$ cat config.mk
export PLATFORM = ihp-sg13g2
export DESIGN_NAME = half_adder_nor
export DESIGN_NICKNAME = d
export VERILOG_FILES = /design/src/rtl/half_adder_nor.sv
export SDC_FILE = /design/constraint.sdc
export NUM_CORES = 1
export LEC_CHECK = 0
export BUFFER_PORTS_ARGS = -buffer_cell sg13g2_buf_2
export CORE_MARGIN = 18
export CORE_UTILIZATION = 40
export CTS_CLUSTER_DIAMETER = 100
export DETAILED_ROUTE_END_ITERATION = 8
export PLACE_DENSITY = 0.66
export REMOVE_ABC_BUFFERS = 1
export SETUP_SLACK_MARGIN = 0.02
export SLEW_MARGIN = 20
export SYNTH_ARGS = -nofsm -noshare
export SYNTH_HDL_FRONTEND = slang
export SYNTH_HIERARCHICAL = 1
export SYNTH_SLANG_ARGS = --single-unit
$ cat constraint.sdc
create_clock -name clk -period 1.7 [get_ports clk]
set_clock_uncertainty 0.05 [all_clocks]
set_input_delay 0.34 -clock clk [delete_from_list [all_inputs] [get_ports clk]]
set_output_delay 0.34 -clock clk [all_outputs]
set_load 0.02 [all_outputs]
$ cat src/rtl/half_adder_nor.sv
// WIDTH-lane registered half adder whose datapath uses only 2-input NOR cells.
// Optional shadow self-check enabled by defining HALF_ADDER_SELFCHECK_EN.

module half_adder_nor_nor2 (
  input  logic x,
  input  logic y,
  output logic z
);
  assign z = ~(x | y);
endmodule

module half_adder_nor #(
  parameter int unsigned WIDTH = 1,
  parameter int unsigned CNT_W = 16
) (
  input  logic             clk,
  input  logic             rst,
  input  logic             in_valid,
  input  logic [WIDTH-1:0] a,
  input  logic [WIDTH-1:0] b,
  output logic [WIDTH-1:0] sum,
  output logic [WIDTH-1:0] carry,
  output logic             out_valid,
  output logic [CNT_W-1:0] op_count,
  output logic             err
);

  logic [WIDTH-1:0] s_net;
  logic [WIDTH-1:0] c_net;

  for (genvar i = 0; i < WIDTH; i++) begin : g_lane
    logic n1, n2, n3, xn, na, nb;
    half_adder_nor_nor2 u_n1 (.x(a[i]), .y(b[i]), .z(n1));
    half_adder_nor_nor2 u_n2 (.x(a[i]), .y(n1),   .z(n2));
    half_adder_nor_nor2 u_n3 (.x(b[i]), .y(n1),   .z(n3));
    half_adder_nor_nor2 u_xn (.x(n2),   .y(n3),   .z(xn));
    half_adder_nor_nor2 u_s  (.x(xn),   .y(xn),   .z(s_net[i]));
    half_adder_nor_nor2 u_na (.x(a[i]), .y(a[i]), .z(na));
    half_adder_nor_nor2 u_nb (.x(b[i]), .y(b[i]), .z(nb));
    half_adder_nor_nor2 u_c  (.x(na),   .y(nb),   .z(c_net[i]));
  end

  logic [WIDTH-1:0] sum_q, sum_d;
  logic [WIDTH-1:0] carry_q, carry_d;
  logic             out_valid_q, out_valid_d;
  logic [CNT_W-1:0] op_count_q, op_count_d;

  always_comb begin
    sum_d       = sum_q;
    carry_d     = carry_q;
    out_valid_d = 1'b0;
    op_count_d  = op_count_q;
    if (rst) begin
      sum_d      = '0;
      carry_d    = '0;
      op_count_d = '0;
    end else if (in_valid) begin
      sum_d       = s_net;
      carry_d     = c_net;
      out_valid_d = 1'b1;
      // Saturate rather than wrap.
      if (op_count_q != {CNT_W{1'b1}}) op_count_d = op_count_q + CNT_W'(1);
    end
  end

  always_ff @(posedge clk) begin
    sum_q       <= sum_d;
    carry_q     <= carry_d;
    out_valid_q <= out_valid_d;
    op_count_q  <= op_count_d;
  end

  assign sum       = sum_q;
  assign carry     = carry_q;
  assign out_valid = out_valid_q;
  assign op_count  = op_count_q;

`ifdef HALF_ADDER_SELFCHECK_EN
  logic [WIDTH-1:0] lane_bad;
  logic             err_q, err_d;

  // Behavioural shadow; only feeds the error flag, never the datapath.
  assign lane_bad = ((a ^ b) ^ s_net) | ((a & b) ^ c_net);

  always_comb begin
    err_d = err_q;
    if (rst) begin
      err_d = 1'b0;
    end else if (in_valid && (lane_bad != '0)) begin
      err_d = 1'b1;
    end
  end

  always_ff @(posedge clk) begin
    err_q <= err_d;
  end

  assign err = err_q;

`ifndef SYNTHESIS
  always_ff @(posedge clk) begin
    if (!rst && in_valid) begin
      for (int i = 0; i < WIDTH; i++) begin
        if (lane_bad[i]) $warning("selfcheck t=%0t lane=%0d a=%b b=%b", $time, i, a[i], b[i]);
      end
    end
  end
`endif
`else
  assign err = 1'b0;
`endif

endmodule

==> metrics.md, run 1 <==
| Metric | Value |
|---|---|
| Slew Limit Fails | 0 |
| Worst-skew pair later-pin latency | 0.19 ns |
| Initial Utilization | 40.7% |
| Main flop type after synthesis | dfrbpq_1 |
| Synth top area cells | dfrbpq_1, nor2_1, mux2_1, a21oi_1, nor3_1 |
| Critical path class | reg2reg |
| Final worst path period need | 1.28 ns |
| Via count | 890 |
| Share of the yosys chip area belonging to registers | 49.0% |
| WL/cell | 19.9 µm |
| Core area | 4670 µm² |
| Largest net degree at the start of global routing | 9 |
| Fmax achieved | 779 MHz |
| Slew @ Worst Pin | 0.268 ns |
| Worst Path Max Fanout | 8 |
| Final critical-path share of the clock period | 75.5% |
| Syn Area/Cell | 16.0 µm² |
| Worst EP arrival | 1.31 ns |
| Cell area after synthesis | 1900 µm² |
| Gpl congestion | 0.490 |
| P&R area growth vs syn | 20.9% |
| TritonCTS clock tree | done |
| Hold Crit Class | in2reg |
| Antenna violations before repair | 0 |
| DP Area | 2250 µm² |
| Setup ws final | 0.416 ns |
| VDD IR max | 1.53 mV |
| RSZ-0062 raised after global routing | false |
| Longest Clk Path Bufs | 2 |
| Hold-fix buffers at CTS | 0 |
| Post-CTS Resized | 0 |
| Final hold viol count | 0 |
| Post-synthesis register bit count | 19 |
| FP Rows | 18 |
| Synth warn | 11 |
| Most numerous cell in the Yosys netlist | dfrbpq_1 |
| Number of global-route vias before repair | 891 |
| Pwr Density | 354 nW/µm² |
| Ports | 25 |
| Die Width | 105 µm |
| Max-fanout violation count | 0 |
| ANT cells | 0 |
| Status | completed |
| Post-synth cell types | 25 |
| Global-route wire length before repair | 5.40 mm |
| Critical path capture point type | register |
| Setup Buffers After CTS | 0 |
| First DRT Iteration DRCs | 67 |
| Routed WL | 3.33 mm |
| Total GRT Usage | 4.57% |
| GRT Residual Overflow | 0 |
| Dpl ws | 0.314 ns |
| Final ANT Viol Nets | 0 |
| Die Ht | 105 µm |
| Clock slew seen by the registers of the worst setup and hold paths | 0.06 ns |
| Nets | 173 |
| Largest area contributor in the netlist | dfrbpq_1 |
| Synth cell count leaders | dfrbpq_1, nor2_1, a21oi_1, nor3_1, nor2_2 |
| Synth top area share | 49.0% |
| Pleak | 154 nW |
| Pre-Repair DR Iteration Count | 4 |
| Critical Path Start Type | register |
| N_taps | 0 |
| Final setup violating endpoints | 0 |
| Syn Inst Count | 119 |
| Final instance area | 2300 µm² |
| Max-slew headroom | 89.3% |
| Die area | 11000 µm² |
| Total of max-cap violations | 0 |
| Routed vias/inst | 5.33 |
| # H-tree levels | 2 |
| DRC Markers | 0 |
| Layout cell share with drive strength beyond 1 | 23.4% |
| Final setup TNS | 0 ns |
| CTS buffer count | 5 |
| Post-DP HPWL | 2.59 mm |
| Crit path required time | 1.73 ns |
| Port Buffer Count | 23 |
| CTS root buffer | buf_2 |
| Clock sink count | 19 |
-- worst paths after layout --
path,from,end,slack (ns),cells after the start
hold / removal,rst,out_valid,0.25,2
hold reg to reg,carry,carry,0.26,2
setup reg to reg,op_count[8],op_count[12],0.42,5
setup / recovery,op_count[8],op_count[12],0.42,5
-- flip-flops by register name, indices dropped and copies added, names as in the netlist --
register and flops:
carry 1, op_count 16, out_valid 1, sum 1
-- cell usage in the layout, fill, tap and decap left out --
master    Yosys  final
o21ai_1       2      2
buf_2         0     28
a221oi_1      1      1
nand4_1       3      3
dfrbpq_1     19     19
nand3_1       5      5
or3_1         1      1
a21oi_1      10     10
buf_1         5      6
tielo         1      1
tiehi         1     19
inv_1         6      7
and3_1        1      1
mux2_1        6      6
nor4_2        1      1
nor2_1       15     15
and4_1        4      4
nor3_1       10     10
nor2b_1       5      5
nor4_1        2      2
nand2b_1      2      2
and2_1        2      2
or3_2         1      1
nor2_2        8      8
nand2_1       7      7
nor3_2        1      1
-- worst max-delay path, stage by stage (launching register included) --
cell and delay [ns]:
dfrbpq_1 0.24, nand4_1 0.27, nor3_2 0.17, buf_1 0.19, nor4_1 0.10, mux2_1 0.14
-- layout make-up --
class	count	area [µm²]
Tie cell	20	145
Inverter	6	32.7
Timing Repair Buffer	29	252
Fill cell	288	2370
Clock buffer	5	45.4
Sequential cell	19	931
Clock inverter	1	5.44
Multi-Input combinational cell	87	887
-- through the flow --
stage,power (W),util (%),hold slack (ns),instances
after floorplan,0.000648,-,0.285,132
after global placement,0.000669,48.1,0.238,161
after detailed placement,0.000670,48.1,0.244,161
after CTS,0.000821,49.2,0.243,167
after global routing,0.000851,49.2,0.227,167
final,0.000813,49.2,0.250,167
-- power breakdown --
group / total, W / internal [W] / switching [W]
registers: 0.000614 / 0.000610 / 0.00000455
clock network: 0.000153 / 0.0000602 / 0.0000926
logic: 0.0000457 / 0.0000171 / 0.0000286
total: 0.000813 / 0.000687 / 0.000126
-- per-layer routing --
metal	track usage, %	wire length (µm)	vias to the layer above
Metal1	-	-	499
Metal2	12.2	1820	385
Metal3	6.78	1480	6
Metal4	0	25	0
Metal5	0	0	-
-- logic make-up (layout without fill, tap and decap cells) --
family / count (synthesis) / count (layout) / synth area share [%]
muxes: 6 / 6 / 5.73
other: 2 / 20 / 0.763
and+or+nand+nor: 68 / 68 / 34.4
buffers and inverters: 11 / 41 / 3.63
AOI/OAI and AO/OA: 13 / 13 / 6.49
DFF: 19 / 19 / 49.0
Power figures use the tool's default switching activity.
==> inputs of run 2 (changes only) <==
Settings changed: ABC_AREA set to 1.
Clock period 1.7 ns to 1.3 ns, I/O delays scaled along.
==> run 2 against run 1 <==
Against the previous run:
- the flow now finishes with violations (setup timing)
- via count is 13% higher
- worst hold slack worse by 0.051 ns
- maximum frequency is 18% lower
- design area is 14% higher
- cell count is 23% higher
- power is 46% higher
- clock power is 74% higher
- largest power group unchanged
==> metrics.md, run 2 <==
| Metric | Value |
|---|---|
| Synth top area cells | dfrbpq_1, nand2_1, a21oi_1, nor2_1, nand3_1 |
| Xor and xnor area share after synthesis | 4.43% |
| DRC Markers | 0 |
| Worst EP arrival | 1.57 ns |
| Cell area after synthesis | 1960 µm² |
| Clock power share | 22.4% |
| Design Power | 0.00118 W |
| ANT cells | 0 |
| Main flop type after synthesis | dfrbpq_1 |
| Core area | 4740 µm² |
| Cell Int Power | 0.000989 W |
| Worst path buffer plus inverter count | 2 |
| Number of flip-flops in the largest register | 16 |
| RSZ-0062 raised after global routing | true |
| Final hold viol count | 0 |
| Gpl congestion | 0.472 |
| Hold-fix buffers at CTS | 0 |
| Routed vias/inst | 4.89 |
| Cells along the critical path | nand2_2, nor3_2, nand4_1, nor3_2, nand4_1, nor3_2, nand3_1, buf_4, buf_8, nand3_1, nand2_1, nor2_1 |
| Die Width | 106 µm |
| Final instance area | 2620 µm² |
| GRT Residual Overflow | 0 |
| WL/cell | 18.0 µm |
| Critical Path Start Type | register |
| VDD IR max | 7.40 mV |
| Slowest CP cell | dfrbpq_2 |
| N_taps | 0 |
| Antenna violations before repair | 0 |
| Metal4 wire length | 63 µm |
| Worst Path Max Fanout | 7 |
| Commonest non-fill, non-tap cell in the layout | buf_1 |
| Largest net degree at the start of global routing | 9 |
| Synth top area share | 47.4% |
| Top Layer Used | Metal4 |
| Critical path capture point type | register |
| Total GRT Usage | 5.06% |
| Final setup violating endpoints | 16 |
| Port Buffer Count | 23 |
| Slew @ Worst Pin | 0.173 ns |
| Simple-gate share of the synthesized area | 32.0% |
| Dpl ws | -0.247 ns |
| Longest Clk Path Bufs | 2 |
| Worst stage delay on the critical path | 0.19 ns |
| Non-filler cells, final | 205 |
| Total of max-cap violations | 0 |
| Max-fanout violation count | 0 |
| Hold Crit Class | in2reg |
| Die Ht | 106 µm |
| Fmax achieved | 640 MHz |
| Most used cell, CP | nor3_2 |
| Initial Utilization | 41.5% |
| Syn Inst Count | 136 |
| Post-DP HPWL | 2.95 mm |
| Largest area contributor in the netlist | dfrbpq_1 |
| P_sw | 0.000194 W |
| Routed Metal2 length | 2.21 mm |
| Compound-cell area share of the yosys netlist | 7.85% |
| Synth cell count leaders | dfrbpq_1, nand2_1, nor2_1 |
| Nets | 211 |
| Routed WL | 3.70 mm |
| CTS root buffer | buf_4 |
| Final ANT Viol Nets | 0 |
| Clock slew seen by the registers of the worst setup and hold paths | 0.04 ns |
| TritonCTS clock tree | done |
| Global-route wire length before repair | 6.00 mm |
| Number of global-route vias before repair | 996 |
| Largest family of logic cells by synthesized area | simple AND/OR/NAND/NOR gates |
| Crit path required time | 1.31 ns |
| Most frequent cells in the layout | buf_1, buf_2, tiehi |
| Ports | 25 |
| DP Area | 2440 µm² |
| Via count | 1003 |
| Worst hold-check slack | 0.199 ns |
| Status | finished with violations |
| Synth warn | 11 |
| P&R area growth vs syn | 33.3% |
| Share of the yosys chip area belonging to registers | 47.4% |
| CP top delay family | simple AND/OR/NAND/NOR gates |
| Syn Area/Cell | 14.4 µm² |
| Final worst path period need | 1.56 ns |
| Switch share | 16.4% |
| Worst-skew pair later-pin latency | 0.19 ns |
| FP Rows | 18 |
| Post-synthesis mux area share | 0% |
| Max-slew headroom | 93.1% |
| Post-synth cell types | 24 |
| Slew Limit Fails | 0 |
| Post-Place Cells | 196 |
| Setup ws final | -0.262 ns |
| Post-synthesis register bit count | 19 |
| Pwr Density | 452 nW/µm² |
| Sequential group share of total power | 68.9% |
| Clock sink count | 19 |
| Violated checks | setup timing |
| CTS buffer count | 5 |
| Final critical-path share of the clock period | 120% |
| Wire length on Metal3 | 1.42 mm |
| Pre-Repair DR Iteration Count | 4 |
| Die area | 11300 µm² |
| Layout cell share with drive strength beyond 1 | 31.2% |
| Logic pwr share | 8.6% |
| First DRT Iteration DRCs | 66 |
| Critical path class | reg2reg |
| Pleak | 143 nW |
| # H-tree levels | 2 |
## run 2: cell types whose count changed after synthesis, sizes merged, moves of 4 or more
cell,previous run,this run
nand2,7,21
inv,6,14
nand3,5,13
nor3,11,4
mux2,6,0
a21oi,10,15
and4,4,0
nor2b,5,1
xnor2,0,4
## run 2: routing by layer
metal,up-vias,track usage (%)
Metal1,571,-
Metal2,420,14.7
Metal3,12,6.56
Metal4,0,0
Metal5,-,0
## run 2: path summary, 6_finish.rpt
kind / from / to / slack (ns) / cells after the start
setup / recovery: op_count[1] / op_count[5] / -0.26 / 12
hold / removal: rst / op_count[12] / 0.20 / 2
setup reg to reg: op_count[1] / op_count[5] / -0.26 / 12
hold reg to reg: op_count[15] / op_count[15] / 0.26 / 2
## run 2: cells by family (layout without fill, tap and decap cells)
logic type | count (synthesis) | in the layout
flip-flops | 19 | 19
XOR/XNOR | 6 | 6
other | 2 | 20
AND/OR/NAND/NOR | 72 | 72
buffers and inverters | 20 | 71
AO/OA/AOI/OAI | 17 | 17
## run 2: power groups by stage
stage | Clock (W) | Sequential [W] | Combinational [W]
after CTS | 0.000275 | 0.000814 | 0.0000994
after detailed placement | 0 | 0.000823 | 0.0000958
after global placement | 0 | 0.000822 | 0.0000931
after global routing | 0.000300 | 0.000816 | 0.000114
after floorplan | 0 | 0.000834 | 0.0000425
final | 0.000266 | 0.000816 | 0.000102
## run 2: layout make-up
class,count,area [µm²]
clock inverters,1,5.44
flip-flops and latches,19,934
inverters,14,81.6
multi-input cells,95,945
clock buffers,5,72.6
repair buffers,51,435
fillers,278,2120
tie cells,20,145
## run 2: repair_timing
action                                  4_1_cts  5_1_grt
endpoints found under the setup margin       16       16
setup buffers                                 5        0
gates resized for setup                      11       10
pin swaps                                     1        1
hold endpoints to repair                      0        0
## run 2: metrics by stage
stage | setup TNS [ns] | util, %
2_1_floorplan | -8.82 | -
3_3_place_gp | -1.86 | 51.5
3_5_place_dp | -3.30 | 51.5
4_1_cts | -3.67 | 54.6
5_1_grt | -6.26 | 55.3
6_report | -3.58 | 55.3
==> inputs of run 3 (changes only) <==
Settings changed: SYNTH_HIERARCHICAL 1 to unset.
==> run 3 against run 2 <==
Against the previous run:
- the run still ends with setup timing unresolved
- cell count rose by 5.9%
- sequential share of layout area fell by 0.89 points
- via count rose by 4.6%
- non-clock buffer count rose by 21
- critical endpoint is now op_count[1]
- largest cell class is now sequential cells
- largest power group unchanged
==> metrics.md, run 3 <==
| Metric | Value |
|---|---|
| Status | finished with violations |
| Violated checks | setup timing |
| TritonCTS clock tree | done |
| Nets | 223 |
| Routed WL | 4.08 mm |
| Largest area contributor in the netlist | dfrbpq_1 |
| Worst Path Max Fanout | 3 |
| Most frequent cells in the layout | buf_1, buf_2, tiehi |
| Number of flip-flops in the largest register | 16 |
| CTS buffer count | 5 |
| Slew Limit Fails | 0 |
| Final instance area | 2680 µm² |
| Critical path capture point type | output port |
| Ports | 25 |
| Synth top area cells | dfrbpq_1, nand2_1, a21oi_1, nor2_1, nand3_1 |
| Layout Utilization | 61.2% |
| Filler Cell Count | 241 |
| Final setup violating endpoints | 17 |
| Slowest CP cell | dfrbpq_1 |
| DP Area | 2350 µm² |
| Post-DP HPWL | 2.82 mm |
| Port Buffer Count | 23 |
| Synth cell count leaders | nand2_1, dfrbpq_1, a21oi_1, nor2_1, nand3_1 |
| Clock slew seen by the registers of the worst setup and hold paths | 0.06 ns |
| GRT Residual Overflow | 0 |
| Die Ht | 105 µm |
| Syn Area/Cell | 15.0 µm² |
| Synth warn | 1 |
| WL/cell | 18.8 µm |
| P&R area growth vs syn | 41.7% |
| Gpl congestion | 0.486 |
| Die area | 11000 µm² |
| Layout cell share with drive strength beyond 1 | 25.3% |
| Critical path class | reg2out |
| Total of max-cap violations | 0 |
| Die Width | 105 µm |
| Cells along the critical path | buf_1, buf_1, buf_1, buf_1, buf_1, buf_1, buf_1, buf_1, buf_1, buf_1, buf_1, buf_1, buf_2 |
| Hold Crit Class | in2reg |
| Worst-skew pair later-pin latency | 0.20 ns |
| Slew @ Worst Pin | 0.169 ns |
| VDD IR max | 4.62 mV |
| Initial Utilization | 43.2% |
| Setup ws final | -0.365 ns |
| Main flop type after synthesis | dfrbpq_1 |
| Crit path required time | 0.99 ns |
| Final ANT Viol Nets | 0 |
| Total GRT Usage | 5.29% |
| Antenna violations before repair | 0 |
| Synth top area share | 49.2% |
| Post-synth cell types | 23 |
| Global-route wire length before repair | 6.14 mm |
| Pwr Density | 416 nW/µm² |
| Syn Inst Count | 126 |
| Clock sink count | 19 |
| Critical Path Start Type | register |
| Most used cell, CP | buf_1 |
| Largest net degree at the start of global routing | 8 |
| N_taps | 0 |
| Longest Clk Path Bufs | 2 |
| CTS root buffer | buf_2 |
| Via count | 1049 |
| Dpl ws | -0.222 ns |
| FP Rows | 17 |
| Pleak | 119 nW |
| Number of global-route vias before repair | 1010 |
| # H-tree levels | 2 |
| Worst hold-check slack | 0.197 ns |
| Cell area after synthesis | 1890 µm² |
| Worst stage delay on the critical path | 0.21 ns |
| Most numerous cell in the Yosys netlist | nand2_1 |
| Final hold viol count | 0 |
| Metal4 wire length | 156 µm |
| Core area | 4380 µm² |
| Worst EP arrival | 1.36 ns |
| DRC Markers | 0 |
| RSZ-0062 raised after global routing | true |
| Final critical-path share of the clock period | 128% |
| Pre-Repair DR Iteration Count | 4 |
| Wire length on Metal3 | 1.56 mm |
| ANT cells | 0 |
| Max-slew headroom | 93.3% |
| Max-fanout violation count | 0 |
| Post-synthesis register bit count | 19 |
| Routed vias/inst | 4.83 |
| Share of the yosys chip area belonging to registers | 49.2% |
| Routed Metal2 length | 2.36 mm |
| Commonest non-fill, non-tap cell in the layout | buf_1 |
| Fmax achieved | 601 MHz |
| First DRT Iteration DRCs | 74 |
| Final worst path period need | 1.67 ns |
## run 3: cell types whose count changed after synthesis, sizes merged
| cell | before | now |
|---|---|---|
| buf | 6 | 5 |
| nand2b | 3 | 2 |
| nor2b | 1 | 2 |
| inv | 14 | 13 |
| xor2 | 2 | 0 |
| nand2 | 21 | 23 |
| nor2 | 26 | 14 |
| xnor2 | 4 | 6 |
| o21ai | 2 | 3 |
| nand3 | 13 | 11 |
| nor3 | 4 | 7 |
## run 3: worst paths after layout
check	from	to	slack, ns	cells after the start
min	rst	op_count[11]	0.20	2
max reg2reg	op_count[1]	op_count[7]	-0.29	15
min reg2reg	op_count[15]	op_count[15]	0.28	2
max	op_count[1]	op_count[1]	-0.37	13
## run 3: final cells by class
type                            count  area [µm²]  area share (%)
Sequential cell                    19         933            34.8
Multi-Input combinational cell     87         846            31.5
Timing Repair Buffer               72         628            23.4
Tie cell                           20         145            5.41
Inverter                           13        79.8            2.98
Clock buffer                        5        45.4            1.69
Clock inverter                      1        5.44           0.203
## run 3: critical path: cells and delay by family, from the launching register on
family | cells | cell delay (ns)
buf+inv | 13 | 0.96
flops | 1 | 0.21
## run 3: what timing repair did
item | CTS | global route
setup buffers | 15 | 15
pin swaps | 1 | 5
setup endpoints to repair | 16 | 16
gates resized for setup | 8 | 11
hold buffers | 0 | 0
hold endpoints to repair | 0 | 0
## run 3: logic make-up (layout without fill, tap and decap cells)
kind of cell           Yosys count  in the layout  share of synthesized area, %
AO/OA/AOI/OAI                   18             18                          8.92
XOR/XNOR                         6              6                          4.60
buffers and inverters           18             91                          8.15
flip-flops                      19             19                          49.2
other                            2             20                         0.767
AND/OR/NAND/NOR                 63             63                          28.4
## run 3: metal layers
layer | GRT usage, % | part of all wire (%)
Metal3 | 7.34 | 38
Metal2 | 14.8 | 58
Metal5 | 0 | 0
Metal4 | 0 | 3.8
## run 3: report_power, final
| part | switching [W] | total [W] | internal, W |
|---|---|---|---|
| clock | 0.000133 | 0.000212 | 0.0000789 |
| sequential | 0.00000636 | 0.000810 | 0.000803 |
| combinational | 0.0000594 | 0.0000954 | 0.0000360 |
## run 3: metrics by stage
step	TNS [ns]	total power (W)	cells
3_3_place_gp	-1.50	0.000902	185
4_1_cts	-2.69	0.00111	205
3_5_place_dp	-2.63	0.000904	185
2_1_floorplan	-8.37	0.000866	139
5_1_grt	-6.31	0.00116	217
6_report	-3.95	0.00112	217
